<file path="src/rtl/div3_seq_ctrl.sv">
// Sequential unsigned divide-by-3: walks the dividend MSB-first, CHUNK bits per cycle,
// through one shared remainder/quotient step, with valid/ready on both sides.
module div3_seq_ctrl #(
    parameter int unsigned W     = 64,
    parameter int unsigned CHUNK = 3
) (
    input  logic           clk,
    input  logic           rst,
    input  logic           in_valid,
    output logic           in_ready,
    input  logic [W-1:0]   in_dividend,
    output logic           out_valid,
    input  logic           out_ready,
    output logic [W-1:0]   out_quot,
    output logic [1:0]     out_rem,
    output logic           busy
);

    localparam int unsigned NSTEP = (W + CHUNK - 1) / CHUNK;
    localparam int unsigned PADW  = NSTEP * CHUNK;
    localparam int unsigned CNTW  = (NSTEP > 1) ? $clog2(NSTEP) : 1;

    localparam logic [CNTW-1:0]  LastStep = CNTW'(NSTEP - 1);
    localparam logic [CHUNK+1:0] Three    = (CHUNK + 2)'(3);

    typedef enum logic [1:0] {StIdle, StRun, StDone} state_e;

    state_e            state_q, state_d;
    logic [CNTW-1:0]   cnt_q, cnt_d;
    logic [1:0]        rem_q, rem_d;
    logic [W-1:0]      quot_q, quot_d;
    logic [PADW-1:0]   div_q, div_d;

    logic [CHUNK+1:0]  step_v;
    logic [CHUNK-1:0]  step_q;
    logic [1:0]        step_rem;
    logic              accept;

    // rem < 3 keeps step_v < 3*2^CHUNK, so the quotient digit fits in CHUNK bits.
    assign step_v   = {rem_q, div_q[PADW-1 -: CHUNK]};
    assign step_q   = CHUNK'(step_v / Three);
    assign step_rem = 2'(step_v % Three);

    assign in_ready  = (state_q == StIdle) | ((state_q == StDone) & out_ready);
    assign accept    = in_valid & in_ready;
    assign out_valid = (state_q == StDone);
    assign busy      = (state_q == StRun);
    assign out_quot  = quot_q;
    assign out_rem   = rem_q;

    always_comb begin
        state_d = state_q;
        cnt_d   = cnt_q;
        rem_d   = rem_q;
        quot_d  = quot_q;
        div_d   = div_q;

        unique case (state_q)
            StIdle: ;
            StRun: begin
                rem_d  = step_rem;
                quot_d = (quot_q << CHUNK) | W'(step_q);
                div_d  = div_q << CHUNK;
                cnt_d  = cnt_q + 1'b1;
                if (cnt_q == LastStep) begin
                    state_d = StDone;
                end
            end
            StDone: begin
                if (out_ready) begin
                    state_d = StIdle;
                end
            end
            default: state_d = StIdle;
        endcase

        // Covers both IDLE and the DONE same-edge retire-and-accept path.
        if (accept) begin
            state_d = StRun;
            div_d   = PADW'(in_dividend);
            rem_d   = 2'd0;
            cnt_d   = '0;
            quot_d  = '0;
        end
    end

    always_ff @(posedge clk) begin
        if (rst) begin
            state_q <= StIdle;
            cnt_q   <= '0;
            rem_q   <= 2'd0;
            quot_q  <= '0;
            div_q   <= '0;
        end else begin
            state_q <= state_d;
            cnt_q   <= cnt_d;
            rem_q   <= rem_d;
            quot_q  <= quot_d;
            div_q   <= div_d;
        end
    end

endmodule

</file>
<file path="config.mk">
export PLATFORM = ihp-sg13g2
export DESIGN_NAME = div3_seq_ctrl
export DESIGN_NICKNAME = d
export VERILOG_FILES = /design/src/rtl/div3_seq_ctrl.sv
export SDC_FILE = /design/constraint.sdc
export NUM_CORES = 1
export LEC_CHECK = 0
export BUFFER_PORTS_ARGS = -buffer_cell sg13g2_buf_2
export CAP_MARGIN = 20
export CORE_ASPECT_RATIO = 1.4
export CORE_MARGIN = 22
export CORE_UTILIZATION = 40
export DETAILED_ROUTE_END_ITERATION = 16
export SETUP_SLACK_MARGIN = 0.3
export SKIP_CTS_REPAIR_TIMING = 1
export SLEW_MARGIN = 25
export SYNTH_ARGS = -nofsm -noshare
export SYNTH_HDL_FRONTEND = slang
export SYNTH_SLANG_ARGS = --single-unit
export TNS_END_PERCENT = 50
</file>
<file path="constraint.sdc">
create_clock -name clk -period 1.14 [get_ports clk]
set_input_delay 0.114 -clock clk [delete_from_list [all_inputs] [get_ports clk]]
set_output_delay 0.114 -clock clk [all_outputs]
set_load 0.01 [all_outputs]
</file>
==> results.yml, run 1 <==
worst_setup_path:
  path_cells: "nand2b_2, inv_4, buf_16, buf_16, buf_16, buf_8"
  path_common_cell: "buf_16"
  cp_data_required_time_ns: 1.03
  cp.arrival_ns: 1.01
  r2r_setup_slack_ns: 0.04
  path_buf_inv: 5
  criticalPathCategory: "reg2out"
  timing.rr.start: "state_q[1]$_SDFFE_PP0P_"
  cp_max_fo: 6
  endpoint_kind: "primary output"
  reg2reg_to: "div_q[10]$_SDFFE_PP0P_"
  cp_top_family: "buffers and inverters"
  cpPeakStageDelay_ns: 0.18
  slowest_stage: "dfrbpq_2"
  rr_worst_depth: 10
  critPathLaunchType: "register"
clock_tree:
  cts_root_buf: "buf_8"
  cts_buffer_depth: 3
  cts_tree: "done"
  clk_latency_ns: 0.37
  cts_max_level: 5
  clk_pin_slew_ns: 0.02
  cts_inserted_buffers: 49
  cts.sinks: 139
floorplan:
  fp.dieH_um: 251
  die-width_um: 192
  num_rows: 54
  ios: 137
  nWellTaps: 0
  initial_core_util_pct: 40.7
  coreArea_mm2: 0.0302
  die_area_mm2: 0.0483
yosys:
  syn_avg_cell_area_um2: 15.5
  ys_types: 27
  ys.warnings.count: 1
  synth_top_cell_area_share_pct: 55.4
  synthCells: 793
  synth-seq-area-share_pct: 55.4
  netlist_area_mm2: 0.0123
  synth_seq_cells: 139
  synthTopCellsByArea: "dfrbpq_1 55%, nand2_1 15%, a21oi_1 14%"
  yosysTopAreaCell: "dfrbpq_1"
route:
  drc: 0
  drtIter0Drc: 406
  drt_wl_total_mm: 30.1
  vias: 6667
  avgViaCountPerCell: 5.23
  drtAntennaViolNets: 0
  dr.pass1.iters: 4
  wl_per_cell_um: 23.6
min_path:
  timing.hold.worst_endpoint: "state_q[1]$_SDFFE_PP0P_"
  hold_path.class: "in2reg"
  min_from: "out_ready"
  worstHoldPathCells: 4
sta:
  tightest_slew_ns: 0.235
  clock_skew_ns: 0.00532
  fin_crit_sh_pct: 98.3
  max_freq_mhz: 893
  fin_ws_ns: 0.0199
  setup_tns_ns: 0
  drv_fanout: 1
  fin_crit_ns: 1.12
  slew_viol_final: 0
  setup_viol: 0
  rsz0062_at_grt: "true"
  hold_violations: 0
  relSlewSlack_pct: 90.6
placement:
  gp_congestion: 0.524
  placed_area_mm2: 0.0149
  io_buffers: 136
  pre_cts_ws_ns: -0.101
  hpwl_mm: 19.6
grt:
  grt_pass1_vias: 6147
  grt_pass1_wl_mm: 40.1
  grt-ovfl-total: 0
  antenna_found_initial: 0
  grt_max_degree: 17
  grtUsageTotal_pct: 7.23
power:
  ir_drop_mv: 7.48
  power.density_mw_per_mm2: 702
  p_leak_nw: 805
  report.power.total_mw: 14.6
outcome:
  status: "finished with violations"
  violations: "fanout limit"
layout:
  syn_to_final_growth_pct: 69.7
  fin_util_pct: 69.1
  finish.net_count: 1333
  antenna_cells: 0
  drive_gt1_share_pct: 43.1
  finalInstanceArea_mm2: 0.0209
flow_run:
  drv_cap: 0
## per-layer routing
layer   GRT usage, %  wire [um]  vias up
Metal1             -          -     3548
Metal2          19.2      17400     2996
Metal3          10.7      11800      123
Metal4             0        954        0
Metal5             0          0        -
## power by group
part	switching [mW]	internal [mW]
combinational	0.762	0.989
sequential	0.0809	6.81
clock	1.80	4.19
total	2.64	12.0
## cell type report
cell class	count	area (um2)
inverters	6	38.1
repair buffers	348	5470
multi-input cells	582	5950
flip-flops and latches	139	6820
fillers	1293	9320
clock inverters	11	59.9
clock buffers	50	1510
tie cells	139	1010
## worst max-delay path by stage
stage / startpoint / end / slack (ns) / cells past startpoint
final: state_q[1]$_SDFFE_PP0P_ / busy / 0.02 / 6
after global routing: state_q[1]$_SDFFE_PP0P_ / busy / -0.05 / 6
after CTS: state_q[1]$_SDFFE_PP0P_ / busy / -0.30 / 6
after detailed placement: state_q[1]$_SDFFE_PP0P_ / div_q[22]$_SDFFE_PP0P_ / -0.10 / 9
after global placement: state_q[1]$_SDFFE_PP0P_ / out_quot[10]$_SDFFE_PP0P_ / 0.06 / 6
after floorplan: state_q[0]$_SDFFE_PP0P_ / cnt_q[4]$_SDFFE_PP0P_ / 0.24 / 8
## cells by family (layout without fill, tap and decap cells)
kind of cell,count (synthesis),in the layout,share of synthesized area (%)
buf+inv,71,415,5.77
flops,139,139,55.4
compound gates,207,207,15.4
xor+xnor,6,6,0.709
other cells,1,139,0.0591
simple gates,369,369,22.6
## worst reg2reg max path: cells and delay by family (launching register included)
family,cells,stage delay [ns]
compound gates,2,0.16
flops,1,0.18
simple gates,3,0.22
buf+inv,5,0.43
## sequential cells by signal, summed over array words and instances, names as in the netlist
signal and flops:
out_quot 64, div_q 66, cnt_q 5, state_q 2, out_rem 2
## cell usage in the layout (no fill, tap or decap), drive strengths merged, types with 3 or more instances in the layout
cell type,synthesis,final
nor2,75,75
dfrbpq,139,139
inv,6,17
nor3,5,5
tiehi,1,139
xor2,3,3
nand2b,6,6
xnor2,3,3
nand3,10,10
nand4,3,3
nand2,255,255
dlygate4sd3,0,66
a21oi,195,195
nor2b,10,10
o21ai,5,5
buf,65,332
a22oi,5,5
## cells in the mapped netlist (all sizes together)
master  count
xnor2       3
or2         2
nand2b      6
xor2        3
dfrbpq    139
nand4       3
a21oi     195
nor2       75
a221oi      2
nand3      10
inv         6
and2        2
tiehi       1
or4         1
nor3        5
nand2     255
o21ai       5
a22oi       5
buf        65
nor2b      10
## stage by stage
step | hold slack (ns) | cells
after CTS | -0.111 | 1172
after detailed placement | 0.289 | 1111
after global routing | 0.0000485 | 1275
after floorplan | 0.220 | 931
final | 0.0130 | 1275
after global placement | 0.289 | 1109
Power figures use the tool's default switching activity.
==> run 2, diff against run 1 <==
Settings changed: CORE_ASPECT_RATIO 1.4 to default.
==> results.yml, run 2 (same netlist as run 1, synthesis figures left out) <==
sta:
  rsz0062_at_grt: "true"
  fin_crit_ns: 1.11
  tightest_slew_ns: 0.175
  relSlewSlack_pct: 93.0
  hold_slack_ns: -0.00333
  clock_skew_ns: 0.00764
  max_freq_mhz: 902
  slew_viol_final: 0
  fin_crit_sh_pct: 97.2
  fin_ws_ns: 0.0314
  setup_viol: 0
  hold_violations: 1
  drv_fanout: 1
worst_setup_path:
  cp_max_fo: 7
  reg2reg_to: "div_q[17]$_SDFFE_PP0P_"
  timing.rr.start: "state_q[1]$_SDFFE_PP0P_"
  endpoint_kind: "register"
  critPathLaunchType: "register"
  cp.arrival_ns: 1.35
  cp_data_required_time_ns: 1.38
  rr_worst_depth: 10
  criticalPathCategory: "reg2reg"
  r2r_setup_slack_ns: 0.03
layout:
  multi_input_area_mm2: 0.00505
  finish.net_count: 1303
  syn_to_final_growth_pct: 53.5
  top_register: "div_q"
  layout_common_cells: "242 x nand2_1, 158 x a21oi_1, 150 x buf_2"
  final_common_cell: "nand2_1"
  finalInstanceArea_mm2: 0.0189
  fin_util_pct: 62.1
  largest_reg_flops: 66
  fin_cells: 1244
  num-fill-cells: 1543
  antenna_cells: 0
  drive_gt1_share_pct: 27.0
  seq_area_mm2: 0.00682
outcome:
  status: "finished with violations"
  violations: "hold timing, fanout limit"
floorplan:
  fp.dieH_um: 219
  die-width_um: 219
  die_area_mm2: 0.0481
  initial_core_util_pct: 40.5
  ios: 137
  num_rows: 46
  nWellTaps: 0
  coreArea_mm2: 0.0304
power:
  power.density_mw_per_mm2: 749
  p_leak_nw: 877
  ir_drop_mv: 19.2
min_path:
  hold_path.class: "in2reg"
  timing.hold.worst_endpoint: "state_q[1]$_SDFFE_PP0P_"
  worstHoldPathCells: 4
  min_from: "out_ready"
placement:
  io_buffers: 136
  pre_cts_ws_ns: 0.0314
  hpwl_mm: 19.7
  placed_area_mm2: 0.0151
  place_inst: 1107
  gp_congestion: 0.552
clock_tree:
  cts_buffer_depth: 3
  cts.sinks: 139
  cts_tree: "done"
  cts_max_level: 5
  clk_pin_slew_ns: 0.03
  cts_inserted_buffers: 49
  cts_root_buf: "buf_8"
  clk_latency_ns: 0.37
route:
  avgViaCountPerCell: 5.11
  wl_per_cell_um: 22.5
  drtIter0Drc: 309
  vias: 6361
  drc: 0
  dr.pass1.iters: 4
  drtAntennaViolNets: 0
  drt_wl_total_mm: 28.0
grt:
  grtUsageTotal_pct: 7.23
  antenna_found_initial: 0
  grt_pass1_wl_mm: 40.4
  grt_pass1_vias: 6245
  grt_max_degree: 17
  grt-ovfl-total: 0
flow_run:
  drv_cap: 0
-- run 2: cell count changes in the layout (fill, tap and decap cells not counted), sizes merged --
cell,change
buf,-31
-- run 2: cell type report --
| class | count | share of cell area [%] |
|---|---|---|
| Multi-Input combinational cell | 582 | 26.8 |
| Clock buffer | 49 | 7.97 |
| Sequential cell | 139 | 36.1 |
| Inverter | 6 | 0.202 |
| Timing Repair Buffer | 318 | 23.3 |
| Clock inverter | 11 | 0.317 |
| Tie cell | 139 | 5.35 |
-- run 2: where the power goes --
| group | switching, mW | internal, mW |
|---|---|---|
| clock network | 1.77 | 4.18 |
| registers | 0.0622 | 6.82 |
| logic | 0.599 | 0.702 |
-- run 2: per-stage QoR --
stage,TNS [ns],power (mW)
after floorplan,0,7.45
after detailed placement,0,7.80
final,0,14.1
after global placement,0,7.79
after global routing,-0.146,14.6
after CTS,-0.229,13.8
-- run 2: metal layers --
metal   global-route usage (%)  wire length, um
Metal2                    17.9            15600
Metal3                    11.6            11900
Metal4                   0.176              492
Metal5                       0                0
-- run 2: how the worst max path moves through the flow --
stage	start	to	slack (ns)
after global routing	state_q[1]$_SDFFE_PP0P_	div_q[17]$_SDFFE_PP0P_	-0.05
after CTS	state_q[0]$_SDFFE_PP0P_	busy	-0.23
after floorplan	state_q[0]$_SDFFE_PP0P_	cnt_q[4]$_SDFFE_PP0P_	0.24
after global placement	state_q[1]$_SDFFE_PP0P_	div_q[28]$_SDFFE_PP0P_	0.07
after detailed placement	state_q[1]$_SDFFE_PP0P_	div_q[27]$_SDFFE_PP0P_	0.03
final	state_q[1]$_SDFFE_PP0P_	div_q[17]$_SDFFE_PP0P_	0.03
-- run 2: worst max-delay path, cell delays in order (launching register included) --
cell,delay (ns)
dfrbpq_2,0.18
nand2b_2,0.12
inv_4,0.05
buf_2,0.10
buf_16,0.08
buf_8,0.07
buf_4,0.10
nand2_1,0.07
a21oi_1,0.10
a21oi_1,0.05
nor2_1,0.06
==> run 3, diff against run 2 <==
Clock period 1.14 ns to 1.4 ns, I/O delays scaled along.
==> results.yml, run 3 (same netlist as run 1, synthesis figures left out) <==
power:
  report.power.total_mw: 11.3
  p_seq_share_pct: 49.4
  power_switching_share_pct: 17.2
  p_leak_nw: 911
  ir_drop_mv: 12.3
  power_frac_clock_pct: 43.0
  p_int_mw: 9.38
  p_switching_mw: 1.94
  power.density_mw_per_mm2: 636
  p_comb_share_pct: 7.6
sta:
  drv_fanout: 1
  relSlewSlack_pct: 92.6
  hold_violations: 1
  fin_crit_sh_pct: 79.0
  setup_viol: 0
  rsz0062_at_grt: "true"
  fin_crit_ns: 1.11
  setup_tns_ns: 0
  slew_viol_final: 0
  hold_slack_ns: -0.00653
  tightest_slew_ns: 0.185
  clock_skew_ns: 0.0164
  max_freq_mhz: 904
floorplan:
  die-width_um: 219
  die_area_mm2: 0.0481
  fp.dieH_um: 219
  coreArea_mm2: 0.0304
  num_rows: 46
  nWellTaps: 0
  initial_core_util_pct: 40.5
  ios: 137
grt:
  grt_pass1_vias: 6358
  grtUsageTotal_pct: 7.21
  grt-ovfl-total: 0
  grt_pass1_wl_mm: 40.3
  antenna_found_initial: 0
  grt_max_degree: 17
layout:
  layout_common_cells: "255 x nand2_1, 194 x a21oi_1, 167 x buf_2"
  num-fill-cells: 1639
  drive_gt1_share_pct: 20.8
  fin_cells: 1238
  fin_util_pct: 58.6
  finish.net_count: 1297
  largest_reg_flops: 66
  final_common_cell: "nand2_1"
  top_register: "div_q"
  syn_to_final_growth_pct: 44.8
  antenna_cells: 0
  multi_input_area_mm2: 0.00477
  seq_area_mm2: 0.00681
route:
  drc: 0
  avgViaCountPerCell: 5.07
  dr.pass1.iters: 4
  wl_per_cell_um: 21.7
  drt_wl_total_mm: 26.8
  drtIter0Drc: 274
  drtAntennaViolNets: 0
  vias: 6271
worst_setup_path:
  rr_worst_depth: 8
  cp_data_required_time_ns: 1.64
  endpoint_kind: "register"
  cp_max_fo: 8
  critPathLaunchType: "register"
  cp.arrival_ns: 1.35
  criticalPathCategory: "reg2reg"
flow_run:
  drv_cap: 0
outcome:
  status: "finished with violations"
  violations: "hold timing, fanout limit"
clock_tree:
  cts_tree: "done"
  cts_root_buf: "buf_8"
  cts_max_level: 5
  clk_latency_ns: 0.37
  cts.sinks: 139
  cts_inserted_buffers: 49
  cts_buffer_depth: 3
  clk_pin_slew_ns: 0.02
min_path:
  hold_path.class: "in2reg"
  worstHoldPathCells: 3
placement:
  hpwl_mm: 19.7
  io_buffers: 136
  place_inst: 1103
  gp_congestion: 0.559
[run 3: final timing paths]
check,from,end,slack [ns]
hold / removal,in_dividend[59],div_q[59]$_SDFFE_PP0P_,-0.007
setup reg to reg,state_q[1]$_SDFFE_PP0P_,out_quot[7]$_SDFFE_PP0P_,0.29
setup / recovery,state_q[1]$_SDFFE_PP0P_,out_quot[7]$_SDFFE_PP0P_,0.29
hold reg to reg,div_q[61]$_SDFFE_PP0P_,div_q[64]$_SDFFE_PP0P_,0.29
[run 3: layout make-up]
type	count	share of cell area, %
flip-flops and latches	139	38.3
tie cells	139	5.67
clock inverters	11	0.337
clock buffers	49	8.45
inverters	6	0.214
repair buffers	312	20.2
multi-input cells	582	26.8
[run 3: per-stage QoR]
| stage | instance area (um2) | hold WS [ns] | worst slack, ns |
|---|---|---|---|
| after global placement | 14600 | 0.286 | 0.200 |
| after CTS | 16200 | -0.0829 | -0.0722 |
| after floorplan | 13300 | 0.246 | 0.459 |
| after detailed placement | 14600 | 0.288 | 0.146 |
| final | 17800 | -0.00653 | 0.293 |
| after global routing | 17800 | -0.00393 | 0.228 |
[run 3: critical path: stages (launching register included)]
cell,delay (ns)
dfrbpq_2,0.18
nand2b_2,0.14
inv_4,0.06
buf_1,0.09
buf_8,0.08
buf_2,0.13
buf_2,0.15
nand2_1,0.08
a21oi_1,0.08
[run 3: power by group through the flow]
stage	combinational (mW)	sequential, mW	clock [mW]
global route	0.950	5.60	5.15
floorplan	0.428	5.62	0
finish	0.857	5.60	4.87
CTS	0.617	5.59	4.95
detailed placement	0.613	5.64	0
global placement	0.609	5.63	0
[run 3: layer usage]
layer	global-route usage, %	wire length (um)
Metal5	0	0
Metal4	0	234
Metal3	11.5	11500
Metal2	18.0	15100
